<file path="src/rtl/l2_mac_table_aging.sv">
// MAC address table with source learning, destination lookup, per-entry aging
// and least-age replacement when full. Whole table is held in flops for parallel match.
module l2_mac_table_aging #(
    parameter int ADDR_WIDTH      = 4,
    parameter int NUM_PORTS       = 4,
    parameter int TABLE_SIZE      = 16,
    parameter int AGE_WIDTH       = 3,
    parameter int AGE_TICK_CYCLES = 1024,
    localparam int PW = (NUM_PORTS > 1) ? $clog2(NUM_PORTS) : 1,
    localparam int IW = $clog2(TABLE_SIZE)
) (
    input  logic                  clk,
    input  logic                  rst,
    input  logic                  flush,
    input  logic                  learn_valid,
    input  logic [ADDR_WIDTH-1:0] learn_mac,
    input  logic [PW-1:0]         learn_port,
    input  logic                  lookup_valid,
    input  logic [ADDR_WIDTH-1:0] lookup_mac,
    output logic                  result_valid,
    output logic                  result_hit,
    output logic [PW-1:0]         result_port,
    output logic                  result_flood,
    output logic [IW:0]           entry_count,
    output logic                  station_move
);

    localparam int PSW = $clog2(AGE_TICK_CYCLES);
    localparam logic [ADDR_WIDTH-1:0] BCAST   = '1;
    localparam logic [AGE_WIDTH-1:0]  AGE_MAX = '1;
    localparam logic [PSW-1:0]        TICK_AT = PSW'(AGE_TICK_CYCLES - 1);

    logic [TABLE_SIZE-1:0] valid_q, valid_d;
    logic [ADDR_WIDTH-1:0] mac_q  [TABLE_SIZE];
    logic [ADDR_WIDTH-1:0] mac_d  [TABLE_SIZE];
    logic [PW-1:0]         port_q [TABLE_SIZE];
    logic [PW-1:0]         port_d [TABLE_SIZE];
    logic [AGE_WIDTH-1:0]  age_q  [TABLE_SIZE];
    logic [AGE_WIDTH-1:0]  age_d  [TABLE_SIZE];

    logic [PSW-1:0] presc_q, presc_d;
    logic           result_valid_q, result_valid_d;
    logic           result_hit_q, result_hit_d;
    logic [PW-1:0]  result_port_q, result_port_d;
    logic           result_flood_q, result_flood_d;
    logic [IW:0]    entry_count_q, entry_count_d;
    logic           station_move_q, station_move_d;

    logic [TABLE_SIZE-1:0] learn_match;
    logic [TABLE_SIZE-1:0] lookup_match;
    logic [TABLE_SIZE-1:0] write_en;
    logic                  tick;
    logic                  learn_en;
    logic                  learn_any;
    logic                  lookup_hit;
    logic                  free_found;
    logic [IW-1:0]         free_idx;
    logic [IW-1:0]         min_idx;
    logic [IW-1:0]         target_idx;
    logic [AGE_WIDTH-1:0]  min_age;
    logic [PW-1:0]         learn_old_port;
    logic [PW-1:0]         lookup_port;

    assign tick     = (presc_q == TICK_AT);
    assign learn_en = learn_valid && !flush && (learn_mac != BCAST);

    generate
        for (genvar gi = 0; gi < TABLE_SIZE; gi++) begin : g_match
            assign learn_match[gi]  = valid_q[gi] && (mac_q[gi] == learn_mac);
            assign lookup_match[gi] = valid_q[gi] && (mac_q[gi] == lookup_mac);
        end
    endgenerate

    // A MAC occupies at most one entry, so OR-ing the matched ports selects it.
    always_comb begin
        free_found     = 1'b0;
        free_idx       = '0;
        min_age        = age_q[0];
        min_idx        = '0;
        learn_old_port = '0;
        lookup_port    = '0;
        for (int i = 0; i < TABLE_SIZE; i++) begin
            if (!valid_q[i] && !free_found) begin
                free_found = 1'b1;
                free_idx   = IW'(i);
            end
            if (age_q[i] < min_age) begin
                min_age = age_q[i];
                min_idx = IW'(i);
            end
            if (learn_match[i]) learn_old_port = learn_old_port | port_q[i];
            if (lookup_match[i]) lookup_port = lookup_port | port_q[i];
        end
    end

    assign learn_any  = |learn_match;
    assign lookup_hit = (lookup_mac != BCAST) && (|lookup_match);
    assign target_idx = free_found ? free_idx : min_idx;

    generate
        for (genvar gi = 0; gi < TABLE_SIZE; gi++) begin : g_wsel
            assign write_en[gi] = learn_en &&
                (learn_any ? learn_match[gi] : (target_idx == IW'(gi)));
        end
    endgenerate

    // A write wins over the aging tick for the entry it touches.
    always_comb begin
        valid_d       = valid_q;
        entry_count_d = '0;
        for (int i = 0; i < TABLE_SIZE; i++) begin
            mac_d[i]  = mac_q[i];
            port_d[i] = port_q[i];
            age_d[i]  = age_q[i];
            if (flush) begin
                valid_d[i] = 1'b0;
            end else if (write_en[i]) begin
                valid_d[i] = 1'b1;
                mac_d[i]   = learn_mac;
                port_d[i]  = learn_port;
                age_d[i]   = AGE_MAX;
            end else if (tick && valid_q[i]) begin
                if (age_q[i] == '0) valid_d[i] = 1'b0;
                else                age_d[i]   = age_q[i] - 1'b1;
            end
            entry_count_d = entry_count_d + (IW+1)'(valid_d[i]);
        end
    end

    always_comb begin
        presc_d        = (flush || tick) ? '0 : presc_q + 1'b1;
        station_move_d = learn_en && learn_any && (learn_old_port != learn_port);
        result_valid_d = lookup_valid;
        result_hit_d   = result_hit_q;
        result_port_d  = result_port_q;
        result_flood_d = result_flood_q;
        if (lookup_valid) begin
            result_hit_d   = lookup_hit;
            result_port_d  = lookup_hit ? lookup_port : '0;
            result_flood_d = !lookup_hit;
        end
    end

    always_ff @(posedge clk or posedge rst) begin
        if (rst) begin
            valid_q        <= '0;
            presc_q        <= '0;
            result_valid_q <= 1'b0;
            result_hit_q   <= 1'b0;
            result_port_q  <= '0;
            result_flood_q <= 1'b0;
            entry_count_q  <= '0;
            station_move_q <= 1'b0;
            for (int i = 0; i < TABLE_SIZE; i++) begin
                mac_q[i]  <= '0;
                port_q[i] <= '0;
                age_q[i]  <= '0;
            end
        end else begin
            valid_q        <= valid_d;
            presc_q        <= presc_d;
            result_valid_q <= result_valid_d;
            result_hit_q   <= result_hit_d;
            result_port_q  <= result_port_d;
            result_flood_q <= result_flood_d;
            entry_count_q  <= entry_count_d;
            station_move_q <= station_move_d;
            for (int i = 0; i < TABLE_SIZE; i++) begin
                mac_q[i]  <= mac_d[i];
                port_q[i] <= port_d[i];
                age_q[i]  <= age_d[i];
            end
        end
    end

    assign result_valid = result_valid_q;
    assign result_hit   = result_hit_q;
    assign result_port  = result_port_q;
    assign result_flood = result_flood_q;
    assign entry_count  = entry_count_q;
    assign station_move = station_move_q;

endmodule
</file>
<file path="config.mk">
export PLATFORM = ihp-sg13g2
export DESIGN_NAME = l2_mac_table_aging
export DESIGN_NICKNAME = d
export VERILOG_FILES = /design/src/rtl/l2_mac_table_aging.sv
export SDC_FILE = /design/constraint.sdc
export NUM_CORES = 1
export LEC_CHECK = 0
export BUFFER_PORTS_ARGS = -buffer_cell sg13g2_buf_2
export CORE_MARGIN = 25
export CORE_UTILIZATION = 43
export DETAILED_ROUTE_END_ITERATION = 16
export PLACE_DENSITY = 0.55
export RECOVER_POWER = 50
export SYNTH_ARGS = -nofsm -noshare
export SYNTH_HDL_FRONTEND = slang
export SYNTH_SLANG_ARGS = --single-unit
</file>
<file path="constraint.sdc">
create_clock -name clk -period 8.3 [get_ports clk]
set_clock_uncertainty 0.2 [all_clocks]
set_input_delay 0.415 -clock clk [delete_from_list [all_inputs] [get_ports clk]]
set_output_delay 0.415 -clock clk [all_outputs]
set_load 0.005 [all_outputs]
</file>
==> results of run 1 <==
worst reg2reg max path: cells and delay by family, from the launching register on:
kind,cells,stage delay (ps)
flops,1,230
mux,1,210
simple gates,7,1120
compound gates,13,2760
xor+xnor,3,590
buf+inv,4,720
cells by family after synthesis:
logic type / Yosys count / synth area share
simple gates: 693 / 0.252
compound gates: 367 / 0.150
buf+inv: 317 / 0.105
flops: 181 / 0.351
xor+xnor: 141 / 0.0809
mux: 85 / 0.0610
state kept, by name, summed over array words and instances (netlist names):
| register | flops |
|---|---|
| result_valid | 1 |
| station_move | 1 |
| mac_q | 64 |
| age_q | 48 |
| port_q | 32 |
| presc_q | 10 |
| entry_count | 5 |
| result_port | 2 |
| valid_q | 16 |
| result_flood | 1 |
| result_hit | 1 |
layout make-up:
| type | instances | area [um2] | share of cell area |
|---|---|---|---|
| timing repair buffer | 164 | 1220 | 0.0471 |
| clock inverter | 11 | 59.9 | 0.00231 |
| multi-input combinational | 1286 | 13800 | 0.531 |
| sequential | 181 | 8870 | 0.342 |
| clock buffer | 49 | 1500 | 0.0580 |
| inverter | 95 | 524 | 0.0202 |
where the power goes:
part | total (W) | switching [W] | internal, W
registers | 0.00131 | 0.0000528 | 0.00126
logic | 0.000827 | 0.000498 | 0.000329
clock network | 0.000876 | 0.000298 | 0.000577
total | 0.00302 | 0.000848 | 0.00217
repair_timing:
action                                  CTS  global route
setup buffers                             0             0
endpoints found under the setup margin    0             0
hold buffers                              1             0
endpoints found under the hold margin     2             0
placed cells by master, fill, tap and decap left out, types with 22 or more instances in the layout:
cell / count
a21oi_1: 91
and2_1: 38
nor2_1: 110
nor4_1: 44
nand3_1: 82
nand4_1: 52
xor2_1: 37
a21o_1: 37
buf_1: 150
nor3_1: 88
xnor2_1: 104
mux2_1: 85
a22oi_1: 55
nand2_1: 116
nor2b_1: 22
dfrbpq_1: 181
nand2b_1: 39
a221oi_1: 35
o21ai_1: 140
buf_8: 33
or2_1: 22
inv_1: 104
per-layer routing:
| metal | track usage | routed length, um |
|---|---|---|
| Metal5 | 0 | 54 |
| Metal4 | 0.00458 | 3320 |
| Metal3 | 0.143 | 26200 |
| Metal2 | 0.221 | 29300 |
path summary, 6_finish.rpt:
kind                                                 start                          to  cells after the start
worst max-delay path                 age_q[47]$_DFFE_PP0P_    entry_count[3]$_DFF_PP0_                     28
worst min-delay path                          learn_mac[3]        mac_q[7]$_DFFE_PP0P_                      2
worst max register to register       age_q[47]$_DFFE_PP0P_    entry_count[3]$_DFF_PP0_                     28
worst min register to register  result_port[0]$_DFFE_PP0P_  result_port[0]$_DFFE_PP0P_                      2
max in group asynchronous                              rst       age_q[17]$_DFFE_PP0P_                      8
min in group asynchronous                              rst       mac_q[24]$_DFFE_PP0P_                      2
per-stage QoR:
stage | worst slack, ps | total power, W | hold WS [ps] | utilization
2_1_floorplan | 3880 | 0.00208 | 69.4 | -
3_3_place_gp | 2700 | 0.00213 | 78.4 | 0.423
3_5_place_dp | 2510 | 0.00213 | 83.6 | 0.423
4_1_cts | 2480 | 0.00301 | 25.1 | 0.451
5_1_grt | 1960 | 0.00314 | 13.1 | 0.450
6_report | 2350 | 0.00302 | 53.7 | 0.450
==> results_dict.tcl, run 1 <==
set metrics [dict create \
    outcome "finished, violations left" \
    violations "fanout limit" \
    cp-start-kind "flop" \
    tns_ps 0 \
    clk_pin_slew_ps 30 \
    path_common_cell "o21ai_1" \
    p_leak_nw 2080 \
    worst_pin_slew_ps 674 \
    grt_max_degree 17 \
    critical_path_class "flop to flop" \
    place_area_um2 24400 \
    rows 63 \
    finalCriticalPeriod_ps 5950 \
    io_buffers 25 \
    ys_seq_elements 181 \
    p_per_area_nw_per_um2 116 \
    cp-end-kind "flop" \
    grt_use_total 0.0901 \
    wire_per_inst_um 33.0 \
    n_antenna_cell 0 \
    grt_overflow 0 \
    dp_hpwl_mm 47.0 \
    synth_top_area_share 0.351 \
    antenna_found_initial 0 \
    placed_cells 1725 \
    fin_crit_sh 0.716 \
    clockBufferDepth 3 \
    cap_violations 0 \
    start_util 0.439 \
    slowest_delay_ps 430 \
    coreArea_um2 57600 \
    vias 12800 \
    ant_nets 0 \
    post_cts_resized 0 \
    insertion_delay_ps 390 \
    synth_common_cells "181 x dfrbpq_1, 148 x buf_1, 140 x o21ai_1, 116 x nand2_1, 110 x nor2_1" \
    netlist_top_cells_area "dfrbpq_1 35%, mux2_1 6.1%, xnor2_1 6.0%, o21ai_1 5.0%, buf_1 4.2%" \
    fin_area_um2 26000 \
    synth_warnings 1 \
    final_max_slew_viol_count 0 \
    root_buffer "buf_8" \
    area_delta_synth_final_pct 2.60 \
    ys.flop_type "dfrbpq_1" \
    stdcell_count 1786 \
    syn_inst 1784 \
    slowest_stage "a221oi_1" \
    r2r_slack_ps 2350 \
    ios 26 \
    avgSynthCellArea_um2 14.2 \
    dr.first_iter.drc_count 953 \
    drive_gt1_frac 0.0504 \
    min-delay-path-class "input pin to flop" \
    cp.arrival_ps 6010 \
    max-slew-margin-rel 0.731 \
    via_per_inst 7.19 \
    rsz0062_at_grt "false" \
    syn-cell-area_um2 25300 \
    synth_seq_area_share 0.351 \
    fmax_mhz 168 \
    fin_nets 1792 \
    grt_pass1_wl_mm 89.4 \
    place.gp.congestion 0.505 \
    crit_family "compound AO/OA/AOI/OAI gates" \
    syn_nets 1799 \
    drv_fanout 1 \
    synth_cell_types 39 \
    drcViolationCount 0 \
    synth.most_common_cell "dfrbpq_1" \
    dieArea_um2 85600 \
    cp.required_ps 8360 \
    hold_violations 0 \
    ir_worst_vdd_uv 2280 \
    numClockSinks 181 \
    grt_pass1_vias 12700 \
    yosysTopAreaCell "dfrbpq_1" \
    die_h_um 293 \
    die_w_um 293 \
    fill_cells 3601 \
    htree_num_levels 5 \
    drtPass1Iterations 5 \
    setup_viol 0 \
    wl_mm 58.9 \
    cts_tree "built" \
    worstPathBufferInverterCount 4 \
    cts_made_buffers 49 \
    taps 0 \
    cp_max_fo 8 \
]
(Power assumes the default switching activity.)
==> run 2, diff against run 1 <==
Settings changed: PLACE_DENSITY 0.55 to 0.57.
Clock period 8.3 ns to 4.9 ns, I/O delays scaled along.
==> run 2 against run 1 <==
  * The run still ends with fanout limit unresolved
  * Count of clock-buffer cells in the layout unchanged
  * Non-clock buffer count grew 169
  * Cell count rose by 9.5%
  * Sequential power grew 70%
  * Register-to-register slack worse by 2200 ps
  * Critical path depth rose by 6
  * Design area grew 5.9%
  * Combinational power up 110%
  * Highest routed layer unchanged
==> results_dict.tcl, run 2 (same netlist as run 1, synthesis figures left out) <==
set metrics [dict create \
    placed_cells 1805 \
    outcome "finished, violations left" \
    ir_worst_vdd_uv 6220 \
    grt_max_degree 17 \
    fin_ws_ps 105 \
    die_h_um 293 \
    r2r-start "age_q[47]$_DFFE_PP0P_" \
    post-place-ws_ps -75.5 \
    cap_violations 0 \
    clockPowerShare 0.274 \
    rsz0062_at_grt "true" \
    slowest_delay_ps 220 \
    dr.first_iter.drc_count 919 \
    grt_use_total 0.0913 \
    final_max_slew_viol_count 0 \
    reg_top3 "mac_q x64, age_q x48, port_q x32" \
    vias 13700 \
    root_buffer "buf_8" \
    clockBufferDepth 3 \
    fmax_mhz 209 \
    cp-end-kind "flop" \
    p_leak_nw 2020 \
    die_w_um 293 \
    drive_gt1_frac 0.0762 \
    antenna_found_initial 0 \
    numClockSinks 181 \
    dieArea_um2 85600 \
    p_per_area_nw_per_um2 197 \
    taps 0 \
    clk_pin_slew_ps 30 \
    min-delay-path-class "input pin to asynchronous set/reset pin" \
    area_delta_synth_final_pct 8.70 \
    coreArea_um2 57600 \
    rows 63 \
    grt_overflow 0 \
    final_cell_mix "275 x buf_1, 176 x dfrbpq_1, 140 x o21ai_1, 115 x nand2_1, 109 x nor2_1" \
    cts_made_buffers 49 \
    dr_wl_metal3_mm 27.4 \
    wl_metal2_mm 30.0 \
    fill_cells 3429 \
    ant_nets 0 \
    grt_pass1_wl_mm 91.2 \
    insertion_delay_ps 400 \
    fin_crit_sh 0.979 \
    metal4WireLength_mm 3.84 \
    fin_nets 1961 \
    wire_per_inst_um 31.4 \
    via_per_inst 6.99 \
    finalCriticalPeriod_ps 4800 \
    seq_power_share 0.411 \
    setup_viol 0 \
    drtPass1Iterations 4 \
    switching_share 0.284 \
    drv_fanout 1 \
    io_buffers 25 \
    grt_pass1_vias 13000 \
    critical_path_class "flop to flop" \
    wl_mm 61.3 \
    top_register "mac_q" \
    cts_tree "built" \
    switchingPower_w 0.00154 \
    ios 26 \
    cp.arrival_ps 4850 \
    place.gp.congestion 0.529 \
    start_util 0.439 \
    cp-start-kind "flop" \
    violations "fanout limit" \
    hold_violations 0 \
    cp-startpoint "age_q[47]$_DFFE_PP0P_" \
    htree_num_levels 5 \
    final_common_cell "buf_1" \
    cp_max_fo 4 \
    worst_pin_slew_ps 700 \
    dp_hpwl_mm 47.8 \
    largest_reg_flops 64 \
    drcViolationCount 0 \
    n_antenna_cell 0 \
    worstPathBufferInverterCount 9 \
    crit_family "compound AO/OA/AOI/OAI gates" \
    stdcell_count 1955 \
    pwr-share-comb 0.315 \
    slowest_stage "and4_2" \
    intPower_w 0.00388 \
    cp.required_ps 4950 \
    max-slew-margin-rel 0.721 \
]
## run 2: final cells by class
class | instances | area, um2 | share of cell area
Clock inverter | 11 | 59.9 | 0.00218
Timing Repair Buffer | 333 | 2670 | 0.0969
Inverter | 95 | 524 | 0.0191
Sequential cell | 181 | 8880 | 0.323
Clock buffer | 49 | 1500 | 0.0547
Multi-Input combinational cell | 1286 | 13900 | 0.504
## run 2: final timing paths
| kind | depth (start not counted) | slack, ps | end |
|---|---|---|---|
| setup / recovery | 34 | 100 | entry_count[3]$_DFF_PP0_ |
| hold / removal | 2 | 70 | port_q[12]$_DFFE_PP0P_ |
| setup reg to reg | 34 | 100 | entry_count[3]$_DFF_PP0_ |
| hold reg to reg | 2 | 90 | result_port[0]$_DFFE_PP0P_ |
| max in group asynchronous | 6 | 3300 | age_q[35]$_DFFE_PP0P_ |
| min in group clk | 2 | 90 | result_port[0]$_DFFE_PP0P_ |
## run 2: stage by stage
stage	instance area [um2]	setup TNS [ps]	total power (W)	hold WS, ps	util
6_report	27500	0	0.00543	73.8	0.477
3_3_place_gp	25000	0	0.00370	79.2	0.434
3_5_place_dp	25000	-125	0.00372	81.8	0.434
2_1_floorplan	25300	0	0.00352	69.4	-
4_1_cts	26700	0	0.00520	27.6	0.464
5_1_grt	27500	-503	0.00565	65.6	0.477
## run 2: worst reg2reg max path: cells and delay by family, from the launching register on
family	cells	stage delay, ps
AO/OA/AOI/OAI	13	1810
XOR/XNOR	5	650
buffers and inverters	9	780
flip-flops	1	210
multiplexers	1	200
AND/OR/NAND/NOR	6	810
## run 2: routing by layer
layer | up-vias | part of all wire | track usage
Metal5 | - | 0.0013 | 0
Metal4 | 15 | 0.063 | 0.00438
Metal3 | 577 | 0.45 | 0.147
Metal2 | 6439 | 0.49 | 0.222
Metal1 | 6631 | - | -
## run 2: what timing repair did
item	4_1_cts	5_1_grt
setup buffers	6	76
pin swaps	6	71
hold buffers	7	1
hold endpoints to repair	17	2
resized for setup	3	41
setup endpoints to repair	4	5
## run 2: power by group through the flow
stage / Clock, W / Sequential [W] / Combinational (W)
2_1_floorplan: 0 / 0.00221 / 0.00131
3_3_place_gp: 0 / 0.00224 / 0.00146
3_5_place_dp: 0 / 0.00224 / 0.00147
4_1_cts: 0.00149 / 0.00223 / 0.00149
5_1_grt: 0.00156 / 0.00224 / 0.00185
6_report: 0.00149 / 0.00223 / 0.00171
==> run 3, diff against run 2 <==
Settings changed: ABC_CLOCK_PERIOD_IN_PS set to 4900, CORE_UTILIZATION 43 to 40, PLACE_DENSITY 0.57 to 0.54.
==> run 3 against run 2 <==
  * Utilization shrank 4.2 points
  * Critical path depth down 3
  * Worst hold slack worse by 40 ps
  * Die area rose by 6.2%
  * The run still ends with fanout limit unresolved
  * Register-to-register slack better by 40 ps
==> results_dict.tcl, run 3 (same netlist as run 1, synthesis figures left out) <==
set metrics [dict create \
    ios 26 \
    drive_gt1_frac 0.0739 \
    dp_hpwl_mm 48.1 \
    grt_use_total 0.0883 \
    violations "fanout limit" \
    grt_pass1_vias 13100 \
    fmax_mhz 210 \
    cts_tree "built" \
    slowest_delay_ps 250 \
    n_antenna_cell 0 \
    post-place-ws_ps -59.4 \
    cp-end-kind "flop" \
    finish.utilization 0.435 \
    ant_nets 0 \
    wire_per_inst_um 31.9 \
    coreArea_um2 62500 \
    taps 0 \
    max-slew-margin-rel 0.727 \
    largest_reg_flops 64 \
    place.gp.congestion 0.514 \
    final_max_slew_viol_count 0 \
    antenna_found_initial 0 \
    numClockSinks 181 \
    reg_top3 "mac_q x64, age_q x48, port_q x32" \
    insertion_delay_ps 390 \
    cts_made_buffers 49 \
    rsz0062_at_grt "true" \
    drcViolationCount 0 \
    power_w 0.00535 \
    drtPass1Iterations 4 \
    vias 13300 \
    multi_input_area_um2 13900 \
    worst_pin_slew_ps 684 \
    clockBufferDepth 3 \
    ir_worst_vdd_uv 3540 \
    hold_violations 0 \
    via_per_inst 6.95 \
    cp.required_ps 4970 \
    grt_pass1_wl_mm 92.6 \
    fin_nets 1927 \
    grt_max_degree 17 \
    grt_overflow 0 \
    wl_mm 61.3 \
    clk_pin_slew_ps 30 \
    dr.first_iter.drc_count 879 \
    crit_family "compound AO/OA/AOI/OAI gates" \
    fill_cells 3923 \
    seqCellArea_um2 8880 \
    cap_violations 0 \
    fin_crit_sh 0.971 \
    cp_max_fo 8 \
    htree_num_levels 5 \
    final_cell_mix "251 x buf_1, 176 x dfrbpq_1, 140 x o21ai_1, 115 x nand2_1, 108 x nor2_1" \
    area_delta_synth_final_pct 7.50 \
    cp-start-kind "flop" \
    worstPathBufferInverterCount 7 \
    io_buffers 25 \
    die_w_um 301 \
    top_register "mac_q" \
    final_common_cell "buf_1" \
    p_leak_nw 2320 \
    slowest_stage "a221oi_1" \
    setup_viol 0 \
    drv_fanout 1 \
    tns_ps 0 \
    start_util 0.405 \
    rows 66 \
    fin_ws_ps 143 \
    critical_path_class "flop to flop" \
    p_per_area_nw_per_um2 197 \
    hold-worst-slack_ps 34.0 \
    root_buffer "buf_8" \
    die_h_um 301 \
    finalCriticalPeriod_ps 4760 \
    min-delay-path-class "input pin to asynchronous set/reset pin" \
    outcome "finished, violations left" \
    cp.arrival_ps 4820 \
    dieArea_um2 90900 \
]
run 3: power breakdown:
part           internal [W]  total (W)  switching, W
Combinational      0.000716    0.00163      0.000912
Clock              0.000977    0.00150      0.000516
Sequential          0.00214    0.00223     0.0000888
run 3: final timing paths:
path | startpoint | to | slack (ps) | depth (start not counted)
max | age_q[47]$_DFFE_PP0P_ | entry_count[3]$_DFF_PP0_ | 140 | 31
min in group clk | result_hit$_DFFE_PP0P_ | result_hit$_DFFE_PP0P_ | 90 | 2
min reg2reg | result_hit$_DFFE_PP0P_ | result_hit$_DFFE_PP0P_ | 90 | 2
min | rst | mac_q[44]$_DFFE_PP0P_ | 30 | 2
max reg2reg | age_q[47]$_DFFE_PP0P_ | entry_count[3]$_DFF_PP0_ | 140 | 31
max in group asynchronous | rst | presc_q[6]$_DFF_PP0_ | 3280 | 7
run 3: cell type report:
class,instances,share of cell area
Sequential cell,181,0.326
Timing Repair Buffer,299,0.0869
Clock buffer,49,0.0553
Inverter,95,0.0193
Multi-Input combinational cell,1286,0.510
Clock inverter,11,0.00220
run 3: what timing repair did:
item,4_1_cts,5_1_grt
hold buffers,8,0
endpoints found under the hold margin,19,0
setup buffers,7,67
resized for setup,1,40
pin swaps,11,59
setup endpoints to repair,3,5
run 3: through the flow:
| step | instance area, um2 | cells |
|---|---|---|
| final | 27200 | 1921 |
| after global routing | 27200 | 1921 |
| after CTS | 26600 | 1854 |
| after detailed placement | 24800 | 1779 |
| after global placement | 24800 | 1779 |
| after floorplan | 25300 | 1784 |
run 3: worst register-to-register path, delay by kind of cell (launching register included):
kind | cells | stage delay, ps
mux | 1 | 150
compound gates | 10 | 1620
buf+inv | 7 | 780
xor+xnor | 4 | 510
simple gates | 9 | 1170
flops | 1 | 210
run 3: layer usage:
metal   track usage  part of all wire  wire length, um
Metal2        0.216              0.50            30700
Metal3        0.142              0.45            27300
Metal4      0.00224             0.053             3250
Metal5            0            0.0014               86
